$ cat src/rtl/perceptron_pkg.sv
// perceptron_pkg: shared state type, class codes
// and width/saturation helpers for perceptron_n.
package perceptron_pkg;

  typedef enum logic [1:0] {
    IDLE,
    TRAIN,
    UPD,
    INFER
  } state_t;

  localparam logic signed [1:0] POS  = 2'sb01;
  localparam logic signed [1:0] ZERO = 2'sb00;
  localparam logic signed [1:0] NEG  = 2'sb11;

  function automatic int acc_w(
    input int n_in,
    input int x_w,
    input int w_w
  );
    return w_w + x_w + $clog2(n_in + 1);
  endfunction

  function automatic longint sat_hi(input int wd);
    return (longint'(1) <<< (wd - 1)) - longint'(1);
  endfunction

  function automatic longint sat_lo(input int wd);
    return -(longint'(1) <<< (wd - 1));
  endfunction

  function automatic longint sat(
    input longint v,
    input int     wd
  );
    if (v > sat_hi(wd)) return sat_hi(wd);
    if (v < sat_lo(wd)) return sat_lo(wd);
    return v;
  endfunction

endpackage

$ cat src/rtl/perceptron_mac.sv
// perceptron_mac: full-width dot product plus bias
// and threshold-band activation.
module perceptron_mac
  import perceptron_pkg::*;
#(
  parameter int N_IN  = 2,
  parameter int X_W   = 7,
  parameter int W_W   = 12,
  parameter int THETA = 0
) (
  input  logic [N_IN*X_W-1:0]  x,
  input  logic signed [W_W-1:0] w [N_IN],
  input  logic signed [W_W-1:0] b,
  output logic signed [1:0]     tout
);

  localparam int ACC_W = acc_w(N_IN, X_W, W_W);
  localparam logic signed [ACC_W-1:0] TH =
    ACC_W'(THETA);

  logic signed [ACC_W-1:0] acc;
  logic signed [ACC_W-1:0] wi;
  logic signed [ACC_W-1:0] xi;

  // y = b + sum w[i]*x[i], wide enough to never wrap
  always_comb begin
    acc = ACC_W'(b);
    wi  = '0;
    xi  = '0;
    for (int i = 0; i < N_IN; i++) begin
      wi  = ACC_W'(w[i]);
      xi  = ACC_W'($signed(x[i*X_W +: X_W]));
      acc = acc + wi * xi;
    end
  end

  // three-way class against the +/-THETA band
  always_comb begin
    tout = ZERO;
    if (acc > TH) begin
      tout = POS;
    end else if (acc < -TH) begin
      tout = NEG;
    end
  end

endmodule

$ cat src/rtl/perceptron_n.sv
// perceptron_n: online-trained N-input perceptron
// with epoch control and registered inference.
module perceptron_n
  import perceptron_pkg::*;
#(
  parameter int N_IN      = 2,
  parameter int X_W       = 7,
  parameter int W_W       = 12,
  parameter int THETA     = 0,
  parameter int ALPHA_SH  = 0,
  parameter int MAX_EPOCH = 100,
  localparam int E_W = $clog2(MAX_EPOCH + 1)
) (
  input  logic                clk,
  input  logic                rst,
  input  logic                start,
  input  logic                mode,
  input  logic [N_IN*X_W-1:0] x,
  input  logic signed [1:0]   tin,
  input  logic                eof,
  input  logic                eoi,
  output logic signed [1:0]   tout,
  output logic                out_valid,
  output logic                updating,
  output logic                learned,
  output logic                timeout,
  output logic                busy,
  output logic [E_W-1:0]      epoch
);

  state_t state, state_n;

  logic signed [W_W-1:0] w   [N_IN];
  logic signed [W_W-1:0] w_n [N_IN];
  logic signed [W_W-1:0] b, b_n;
  logic [N_IN*X_W-1:0]   xl;
  logic signed [1:0]     tl;
  logic signed [1:0]     net_t;

  logic errf, eof_q, pend;
  logic eof_rise, eof_ev;
  logic clr, lat, upd, ep_inc, err_clr;
  logic set_l, set_t, ivalid;

  longint xv, dv, bv;

  perceptron_mac #(
    .N_IN (N_IN),
    .X_W  (X_W),
    .W_W  (W_W),
    .THETA(THETA)
  ) u_mac (
    .x   (x),
    .w   (w),
    .b   (b),
    .tout(net_t)
  );

  assign eof_rise  = eof & ~eof_q;
  assign eof_ev    = eof_rise | pend;
  assign updating  = (state == UPD);
  assign busy      = (state != IDLE);

  // state register
  always_ff @(posedge clk) begin
    if (rst) state <= IDLE;
    else     state <= state_n;
  end

  // next state and per-cycle control strobes
  always_comb begin
    state_n = state;
    clr     = 1'b0;
    lat     = 1'b0;
    upd     = 1'b0;
    ep_inc  = 1'b0;
    err_clr = 1'b0;
    set_l   = 1'b0;
    set_t   = 1'b0;
    ivalid  = 1'b0;
    unique case (state)
      IDLE: begin
        if (start) begin
          state_n = mode ? INFER : TRAIN;
          clr     = ~mode;
        end
      end
      TRAIN: begin
        if (eof_ev) begin
          if (!errf) begin
            set_l   = 1'b1;
            state_n = IDLE;
          end else begin
            ep_inc  = 1'b1;
            err_clr = 1'b1;
            if (epoch == E_W'(MAX_EPOCH - 1)) begin
              set_t   = 1'b1;
              state_n = IDLE;
            end
          end
        end else if (net_t != tin) begin
          lat     = 1'b1;
          state_n = UPD;
        end
      end
      UPD: begin
        upd     = 1'b1;
        state_n = TRAIN;
      end
      INFER: begin
        if (eoi) state_n = IDLE;
        else     ivalid  = 1'b1;
      end
      default: state_n = IDLE;
    endcase
  end

  // saturating update from the latched sample
  always_comb begin
    xv = 0;
    dv = 0;
    for (int i = 0; i < N_IN; i++) begin
      xv = longint'($signed(xl[i*X_W +: X_W]));
      dv = (tl == NEG) ? -xv : xv;
      dv = dv >>> ALPHA_SH;
      w_n[i] = W_W'(sat(longint'(w[i]) + dv, W_W));
    end
    bv  = (tl == NEG) ? longint'(-1) : longint'(1);
    bv  = bv >>> ALPHA_SH;
    b_n = W_W'(sat(longint'(b) + bv, W_W));
  end

  // weights, flags, epoch count and inference output
  always_ff @(posedge clk) begin
    if (rst) begin
      for (int i = 0; i < N_IN; i++) w[i] <= '0;
      b         <= '0;
      xl        <= '0;
      tl        <= ZERO;
      errf      <= 1'b0;
      eof_q     <= 1'b0;
      pend      <= 1'b0;
      epoch     <= '0;
      learned   <= 1'b0;
      timeout   <= 1'b0;
      tout      <= ZERO;
      out_valid <= 1'b0;
    end else begin
      eof_q <= eof;
      pend  <= (state == UPD) & (pend | eof_rise);
      if (clr) begin
        for (int i = 0; i < N_IN; i++) w[i] <= '0;
        b       <= '0;
        epoch   <= '0;
        learned <= 1'b0;
        timeout <= 1'b0;
        errf    <= 1'b0;
      end
      if (lat) begin
        xl   <= x;
        tl   <= tin;
        errf <= 1'b1;
      end
      if (upd) begin
        for (int i = 0; i < N_IN; i++) w[i] <= w_n[i];
        b <= b_n;
      end
      if (err_clr) errf  <= 1'b0;
      if (ep_inc)  epoch <= epoch + 1'b1;
      if (set_l)   learned <= 1'b1;
      if (set_t) begin
        timeout <= 1'b1;
        learned <= 1'b0;
      end
      tout      <= ivalid ? net_t : ZERO;
      out_valid <= ivalid;
    end
  end

endmodule

$ cat config.mk
export PLATFORM = asap7
export DESIGN_NAME = perceptron_n
export DESIGN_NICKNAME = d
export VERILOG_FILES = /design/src/rtl/perceptron_pkg.sv /design/src/rtl/perceptron_mac.sv /design/src/rtl/perceptron_n.sv
export SDC_FILE = /design/constraint.sdc
export NUM_CORES = 1
export LEC_CHECK = 0
export ABC_AREA = 1
export CAP_MARGIN = 0
export CORE_UTILIZATION = 59
export CORNER = TC
export DETAILED_ROUTE_END_ITERATION = 6
export DONT_BUFFER_PORTS = 1
export HOLD_SLACK_MARGIN = 3.0
export MAX_ROUTING_LAYER = M5
export PLACE_DENSITY = 0.84
export SLEW_MARGIN = 30
export SYNTH_ARGS = -nofsm -noshare
export SYNTH_HDL_FRONTEND = slang
export SYNTH_SLANG_ARGS = --single-unit
export TNS_END_PERCENT = 50
$ cat constraint.sdc
# times in ps, capacitances in fF
create_clock -name clk -period 1160 [get_ports clk]
set_input_delay 116 -clock clk [delete_from_list [all_inputs] [get_ports clk]]
set_output_delay 116 -clock clk [all_outputs]
set_load 1 [all_outputs]
==> flow_summary.ini, run 1 <==
[setup_path]
r2r_end = xl[10]
critPathCaptureType = flop
r2r_setup_slack_ps = 33
cp_common_cell = FAx1
critical_path_class = reg2reg
path_max_fanout = 8
worst_ep_arrival_time_ps = 1178
reg2reg_from = w[4]
critPathMaxStageDelay_ps = 74
cp_data_required_time_ps = 1211
reg2regPathDepth = 39
cp_slowest_cell = FAx1
crit_path_start_kind = flop

[yosys]
synth_top_area_share_pct = 17.2
synthMostInstantiatedCell = INVx1
yosys.area.top_type = FAx1
yosysUniqueCellTypes = 43
avgSynthCellArea_um2 = 0.111
synth_seq_cells = 69
synth_area_um2 = 174
seq_area_frac_synth_pct = 11.6
syn_nets = 1730
synth.cells.most_frequent = 314 x INVx1, 203 x NOR2x1, 147 x FAx1, 121 x XOR2x2, 117 x NAND2x1
syn-instance-count = 1561
yosysWarnings = 1
synth_top_flop_cell = DFFHQNx1
synthArstFlopShare_pct = 0
synth_area_leaders = FAx1 17%, DFFHQNx1 12%, XOR2x2 11%

[final_layout]
drive_above_1_share_pct = 29.1
syn_to_final_growth_pct = 5.01
final_util_pct = 62.7
final_cells = 1720
final_cell_area_um2 = 183
finalNetCount = 1759
antenna_cells = 0

[routing]
m3_length_um = 1670
wl_per_cell_um = 1.79
dr_total_vias = 11800
drtIter0Drc = 232
antenna_left = 0
routed_wl_um = 3080
drt_first_pass_iters = 4
top_layer = M5
wl_m2_um = 1010
wl_m4_um = 357
vias_per_cell = 6.85
route.detailed.drc = 0

[grt]
grt_pass1_vias = 11300
grt_pass1_wl_um = 5160
gr-total-overflow = 0
grt_usage_pct = 13.7
grt_max_degree = 28

[timing]
slew_headroom_pct = 44.9
setup_viol = 0
worst_pin_slew_ps = 176
finalHoldViolCount = 0
drv_slew = 0
fin_worst_skew_ps = 5.11
period_share_pct = 97.1
timing.fmax_mhz = 888
min_period_ps = 1127
whs_ps = 43.2
rsz0062_at_grt = yes

[cts]
cts_buffers = 9
cts_htree_levels = 3
cts-root-buf = BUFx4
insertion_delay_ps = 65
clk_pin_slew_worst_paths_ps = 22
cts_tree = built
postCtsHoldBufs = 0
cts_sinks = 69
cts_buffer_depth = 2

[flow_run]
drv_cap = 0

[hold_path]
hp-class = in2reg
hold_end = state[0]
hold_start = rst
hold_depth = 1

[floorplanning]
io_pins = 36
core_area_um2 = 291
die_h_um = 19.2
fp.dieW_um = 19.2
rows = 63
die_area_um2 = 368
start_util_pct = 59.8

[power]
power_mw = 0.730
ir_worst_vdd_mv = 1.68
powerDensity_mw_per_mm2 = 3990
leakage_nw = 169

[placed_design]
gp_congestion = 0.656
dp_cells = 1679
dpl.hpwl_um = 2670
port_buffers = 0
post_dp_cell_area_um2 = 178

[outcome]
outcome = finished, final reports clean
[what timing repair did]
item,in CTS,in global routing
endpoints found under the setup margin,19,19
pin swaps,2,36
setup buffers,2,21
gates resized for setup,3,20
cloned,0,3
[critical path: cells and delay by family (launching register included)]
kind	cells	cell delay, ps
buffers and inverters	7	166
DFF	1	72
and+or+nand+nor	12	212
AOI/OAI and AO/OA	12	251
adders and majority gates	8	406
[flip-flops by register name, summed over array words and instances, names as in the netlist]
| name | cells |
|---|---|
| w | 24 |
| xl | 14 |
| b | 12 |
| epoch | 7 |
| state | 2 |
| tl | 2 |
| tout | 2 |
| eof_q | 1 |
| errf | 1 |
| learned | 1 |
| out_valid | 1 |
| pend | 1 |
| timeout | 1 |
[where the power goes]
| part | total [mW] | switching, mW | internal, mW |
|---|---|---|---|
| combinational | 0.582 | 0.327 | 0.255 |
| sequential | 0.0945 | 0.0106 | 0.0839 |
| clock | 0.0533 | 0.0255 | 0.0279 |
| total | 0.730 | 0.363 | 0.366 |
[worst max path at each step]
stage | startpoint | to | slack (ps) | depth (start not counted)
6_report | w[4] | xl[10] | 33 | 39
5_1_grt | w[4] | xl[1] | -18 | 39
4_1_cts | w[4] | xl[10] | 2 | 39
2_1_floorplan | x[1] | xl[3] | -32 | 42
3_3_place_gp | x[8] | xl[10] | -29 | 37
3_5_place_dp | x[8] | xl[10] | -47 | 37
[metrics by stage]
stage,TNS [ps],setup WS (ps)
5_1_grt,-259,-18.1
2_1_floorplan,-459,-32.2
4_1_cts,0,2.20
3_3_place_gp,-409,-28.9
3_5_place_dp,-737,-46.7
6_report,0,33.3
[per-layer routing]
metal  up-vias  GRT usage [%]
M2        6517           23.7
M6           0              -
M4          46           1.72
M5           0           1.62
M1        4493              -
M3         729           23.4
M7           -              -
[layout make-up]
class / count / area (um^2)
clock buffers: 13 / 1.71
multi-input cells: 1109 / 135
fillers: 1387 / 108
clock inverters: 2 / 0.146
repair buffers: 79 / 7.44
well taps: 126 / 3.67
inverters: 322 / 14.6
flip-flops and latches: 69 / 20.1
[layout by cell type (no fill, tap or decap), drive strengths merged, types with 3 or more instances in the layout]
cell type,netlist,final
INV,322,324
NOR2,205,205
FA,147,147
XOR2,127,127
NAND2,123,123
AND2,101,101
BUF,61,92
AO21,90,90
DFFHQN,69,69
AOI21,66,66
OAI21,47,47
OA21,42,42
XNOR2,40,40
AO32,23,23
AND3,19,19
OR3,17,17
MAJ,14,14
NAND3,8,8
OR2,7,7
OA211,7,7
OAI22,5,5
AO22,4,4
AOI211,3,3
[logic make-up (layout without fill, tap and decap cells)]
| kind of cell | Yosys count | count (layout) | synth area share [%] |
|---|---|---|---|
| adders and majority gates | 161 | 161 | 18.3 |
| buffers and inverters | 383 | 416 | 11.0 |
| AOI/OAI and AO/OA | 292 | 292 | 18.1 |
| xor gates and xnor gates | 167 | 167 | 15.5 |
| DFF | 69 | 69 | 11.6 |
| and+or+nand+nor | 489 | 489 | 25.5 |
Note: power is estimated with default switching activity, not from simulation.
==> run 2, diff against run 1 <==
- ABC_AREA: 1 -> not set
==> run 2 against run 1 <==
  * Sequential cell count is the same
  * Largest power group unchanged
  * Critical path depth shrank 1
  * Sequential power shrank 13%
  * Synthesized cell count is the same
  * Combinational power shrank 49%
  * Power shrank 39%
  * The run now ends with negative setup slack unresolved
  * Synthesized area grew 4.0%
  * Register-to-register slack lost 93 ps
  * Critical path type unchanged
  * Non-clock buffer count grew 44
==> flow_summary.ini, run 2 <==
[final_layout]
finalNetCount = 1784
top_register = w
nFillCells = 1404
multi_input_area_um2 = 143
largest_reg_flops = 24
drive_above_1_share_pct = 43.4
antenna_cells = 0
final_cells = 1747
final_cell_mix = 269 x INVx1, 147 x FAx1, 142 x AND2x2, 138 x XNOR2x2, 118 x BUFx3
reg_top3 = w: 24 flops, xl: 14 flops, b: 12 flops
final_common_cell = INVx1
syn_to_final_growth_pct = 6.46
regArea_um2 = 20.1

[yosys]
yosys.area.top_type = FAx1
syn-instance-count = 1561
synth_seq_cells = 69
yosysUniqueCellTypes = 41
synth_area_um2 = 181
syn_nets = 1730
synth_area_leaders = FAx1 17%, XNOR2x2 12%, DFFHQNx1 11%
synthArstFlopShare_pct = 0
synth_top_area_share_pct = 16.6
yosysWarnings = 1
seq_area_frac_synth_pct = 11.1
avgSynthCellArea_um2 = 0.116
synthMostInstantiatedCell = INVx1
synth.cells.most_frequent = 274 x INVx1, 147 x FAx1, 144 x AND2x2, 138 x XNOR2x2, 81 x OA21x2
synth_top_flop_cell = DFFHQNx1

[setup_path]
path_max_fanout = 15
crit_cells = 38
cp_slowest_cell = FAx1
endpoint = xl[7]
critPathMaxStageDelay_ps = 70
r2r_end = xl[7]
critical_path_class = reg2reg
cp_common_cell = FAx1
crit_start = w[12]
reg2regPathDepth = 38
critPathCaptureType = flop
worst_ep_arrival_time_ps = 1273
path_buf_inv = 8
r2r_setup_slack_ps = -60
crit_path_start_kind = flop
critical-path-top-delay-family = adder cells
reg2reg_from = w[12]
cp_data_required_time_ps = 1213

[routing]
drt_first_pass_iters = 4
drtIter0Drc = 405
routed_wl_um = 3610
antenna_left = 0
dr_total_vias = 13300
route.detailed.drc = 0
wl_per_cell_um = 2.07
vias_per_cell = 7.64

[placed_design]
port_buffers = 0
dpl.hpwl_um = 2920
dp_cells = 1720
gp_congestion = 0.645

[timing]
slew_headroom_pct = 40.9
finalHoldViolCount = 0
rsz0062_at_grt = yes
worst_pin_slew_ps = 189
min_period_ps = 1220
fin_ws_ps = -60.2
fin_worst_skew_ps = 5.34
timing.fmax_mhz = 820
period_share_pct = 105
drv_slew = 0
setup_viol = 20

[floorplanning]
core_area_um2 = 301
io_pins = 36
rows = 64
start_util_pct = 60.0
fp.dieW_um = 19.5
die_area_um2 = 381
die_h_um = 19.5

[cts]
cts_buffer_depth = 2
insertion_delay_ps = 66
cts-root-buf = BUFx4
cts_tree = built
cts_buffers = 9
clk_pin_slew_worst_paths_ps = 27
cts_sinks = 69
cts_htree_levels = 3

[power]
power_mw = 0.441
leakage_nw = 191
ir_worst_vdd_mv = 1.06
powerDensity_mw_per_mm2 = 2290

[grt]
grt_pass1_vias = 12600
grt_usage_pct = 14.9
grt_pass1_wl_um = 5890
gr-total-overflow = 0
grt_max_degree = 38

[hold_path]
hp-class = in2reg

[outcome]
outcome = finished with violations
violations = negative setup slack

[flow_run]
drv_cap = 0
## run 2: changes by cell type after synthesis, moves of 34 or more
cell / previous run / this run
NOR2x1: 203 / 46
MAJx2: 14 / 56
OAI21x1: 47 / 13
AND2x2: 98 / 144
AOI21x1: 66 / 12
NAND2x1: 117 / 80
INVx1: 314 / 274
XOR2x2: 121 / 26
OA211x2: 7 / 56
OA21x2: 42 / 81
OR3x1: 17 / 64
XNOR2x2: 35 / 138
## run 2: cell families (layout without fill, tap and decap cells)
group                      Yosys count  after routing  share of synthesized area [%]
DFF                                 69             69                           11.1
buffers and inverters              354            412                           9.88
AOI/OAI and AO/OA                  307            307                           20.5
and+or+nand+nor                    463            463                           23.2
xor gates and xnor gates           165            165                           14.6
adders and majority gates          203            203                           20.6
## run 2: final cells by class
cell class | count | share of cell area, %
Tap cell | 128 | 1.94
Multi-Input combinational cell | 1138 | 74.4
Clock buffer | 15 | 1.19
Sequential cell | 69 | 10.4
Inverter | 274 | 6.26
Timing Repair Buffer | 123 | 5.80
## run 2: worst min-delay path by stage
stage	cells past startpoint	from	end
floorplan	1	b[0]	b[0]
global placement	1	b[1]	b[1]
detailed placement	1	b[1]	b[1]
CTS	1	rst	epoch[1]
global route	1	rst	epoch[1]
finish	1	rst	epoch[3]
## run 2: report_power, final
part           internal [mW]  switching [mW]  leakage [nW]
Sequential            0.0767         0.00534          15.2
Clock                 0.0384          0.0266          3.15
Combinational          0.151           0.143           173
Total                  0.266           0.175           191
## run 2: stage by stage
stage | cell area, um^2 | setup slack [ps] | setup TNS (ps) | util (%) | hold WS (ps)
2_1_floorplan | 182 | -154 | -2850 | - | 53.6
3_3_place_gp | 189 | -95.2 | -1703 | 62.6 | 58.5
3_5_place_dp | 189 | -110 | -1997 | 62.6 | 58.1
4_1_cts | 192 | -44.3 | -670 | 63.6 | 39.9
5_1_grt | 193 | -101 | -1773 | 63.9 | 38.7
6_report | 193 | -60.2 | -961 | 63.9 | 40.3
## run 2: routing by layer
layer / track usage, % / routed length (um)
M7: - / 0
M6: - / 0
M5: 1.63 / 52
M4: 2.22 / 464
M3: 25.7 / 1950
M2: 25.5 / 1150
## run 2: timing repair
item | 4_1_cts | 5_1_grt
gates cloned | 0 | 2
setup buffers | 4 | 6
pin swaps | 9 | 26
gates resized for setup | 7 | 11
hold buffers | 0 | 0
endpoints found under the setup margin | 20 | 20
endpoints found under the hold margin | 0 | 0
==> run 3, diff against run 2 <==
- CORE_UTILIZATION: 59 -> 62
- SYNTH_HIERARCHICAL: not set -> 1
- SYNTH_MINIMUM_KEEP_SIZE: not set -> 0
- clock period: 1160 -> 1284 ps (I/O delays scaled with it)
==> run 3 against run 2 <==
  * Final area shrank 13%
  * Sequential cell count is the same
  * Sequential share of layout area grew 1.5 points
  * The flow now finishes without violations
  * First-iteration DRC count shrank 14%
  * Wire length shrank 7.6%
  * Via count shrank 12%
  * Count of clock-buffer cells in the layout shrank 3
  * Fmax shrank 1.5%
==> flow_summary.ini, run 3 <==
[final_layout]
final_common_cell = INVx1
drive_above_1_share_pct = 30.9
reg_top3 = w: 24 flops, xl: 14 flops, b: 12 flops
largest_reg_flops = 24
antenna_cells = 0
syn_to_final_growth_pct = -0.528
final_cell_mix = 323 x INVx1, 169 x FAx1, 139 x AND2x2, 96 x NAND2x1, 95 x XNOR2x2
top_register = w
finalNetCount = 1614

[floorplanning]
rows = 60
die_h_um = 18.5
start_util_pct = 63.2
fp.dieW_um = 18.5
io_pins = 36
core_area_um2 = 267
die_area_um2 = 342

[setup_path]
critical-path-top-delay-family = simple AND/OR/NAND/NOR gates
cp_slowest_cell = FAx1
critPathMaxStageDelay_ps = 99
cp_common_cell = FAx1
critical_path_class = reg2reg
worst_ep_arrival_time_ps = 1292
critPathCaptureType = flop
crit_path_start_kind = flop
path_buf_inv = 5
path_max_fanout = 33
cp_data_required_time_ps = 1337

[yosys]
synthArstFlopShare_pct = 0
yosys.area.top_type = FAx1
synth_seq_cells = 69
synth_top_area_share_pct = 20.4
synth.cells.most_frequent = 323 x INVx1, 169 x FAx1, 139 x AND2x2, 96 x NAND2x1, 95 x XNOR2x2
synth_area_leaders = FAx1 20%, DFFHQNx1 12%, XNOR2x2 9.0%
synth_area_um2 = 169
synth_top_flop_cell = DFFHQNx1
yosysWarnings = 33
yosysUniqueCellTypes = 43
syn_nets = 1680
synthMostInstantiatedCell = INVx1
avgSynthCellArea_um2 = 0.113
syn-instance-count = 1489
seq_area_frac_synth_pct = 11.9

[cts]
cts_setup_buffers = 0
cts_buffer_depth = 2
cts_htree_levels = 3
cts_sinks = 69
cts_tree = built
clk_pin_slew_worst_paths_ps = 27
insertion_delay_ps = 66
cts-root-buf = BUFx4
postCtsHoldBufs = 0
cts_resized = 0
cts_buffers = 9

[placed_design]
port_buffers = 0
dpl.hpwl_um = 2760
dp_slack_ps = 9.27
gp_congestion = 0.660

[timing]
fin_ws_ps = 44.7
finalHoldViolCount = 0
setup_viol = 0
period_share_pct = 96.5
min_period_ps = 1239
rsz0062_at_grt = no
drv_slew = 0
fin_worst_skew_ps = 5.17
timing.fmax_mhz = 807
setup_tns_ps = 0
slew_headroom_pct = 37.5
worst_pin_slew_ps = 200

[grt]
gr-total-overflow = 0
grt_max_degree = 37
grt_pass1_wl_um = 5410
grt_usage_pct = 15.7
grt_pass1_vias = 11100

[routing]
wl_m2_um = 1060
drtIter0Drc = 350
wl_per_cell_um = 2.15
drt_first_pass_iters = 4
antenna_left = 0
wl_m4_um = 486
m3_length_um = 1730
dr_total_vias = 11700
route.detailed.drc = 0
vias_per_cell = 7.55
routed_wl_um = 3340

[hold_path]
hp-class = in2reg

[flow_run]
drv_cap = 0

[power]
leakage_nw = 158
powerDensity_mw_per_mm2 = 2090
ir_worst_vdd_mv = 1.47

[outcome]
outcome = finished, final reports clean
[run 3: cells by family (layout without fill, tap and decap cells)]
kind of cell             after synthesis  in the layout  share of synthesized area (%)
AND/OR/NAND/NOR                      455            455                           24.8
flip-flops                            69             69                           11.9
buffers and inverters                409            348                           12.4
AO/OA/AOI/OAI                        229            229                           16.0
adder cells (fa/ha/maj)              200            200                           22.9
XOR/XNOR                             127            127                           12.1
[run 3: worst paths after layout]
| path | start | endpoint | slack [ps] | depth (start not counted) |
|---|---|---|---|---|
| worst min register to register | w[18] | w[18] | 61 | 1 |
| worst max register to register | w[1] | xl[12] | 45 | 32 |
| worst max-delay path | w[1] | xl[12] | 45 | 32 |
| worst min-delay path | rst | epoch[4] | 53 | 1 |
[run 3: power by group]
part,internal [mW],switching (mW),total [mW]
Clock,0.0197,0.0258,0.0455
Combinational,0.107,0.122,0.229
Sequential,0.0693,0.00715,0.0764
Total,0.196,0.154,0.351
[run 3: through the flow]
stage	power (mW)	hold WS (ps)	utilization, %	std cells	cell area [um^2]
2_1_floorplan	0.296	57.5	-	1489	169
3_3_place_gp	0.303	59.9	62.3	1532	166
3_5_place_dp	0.307	61.6	62.3	1532	166
4_1_cts	0.350	54.7	62.9	1548	168
5_1_grt	0.363	50.4	62.9	1548	168
6_report	0.351	53.0	62.9	1548	168
[run 3: final cells by class]
cell class	instances	area, um^2
multi-input combinational	1011	128
fill	1399	99.0
sequential	69	20.1
inverter	325	14.2
tap	120	3.50
clock buffer	12	1.31
timing repair buffer	7	0.612
clock inverter	4	0.365
[run 3: layer usage]
metal,vias to the layer above,GRT usage (%),share of wire (%)
M1,4145,-,-
M2,6624,27.6,32
M3,860,25.5,52
M4,56,3.21,15
M5,0,1.98,1.9
M6,0,-,0
M7,-,-,0
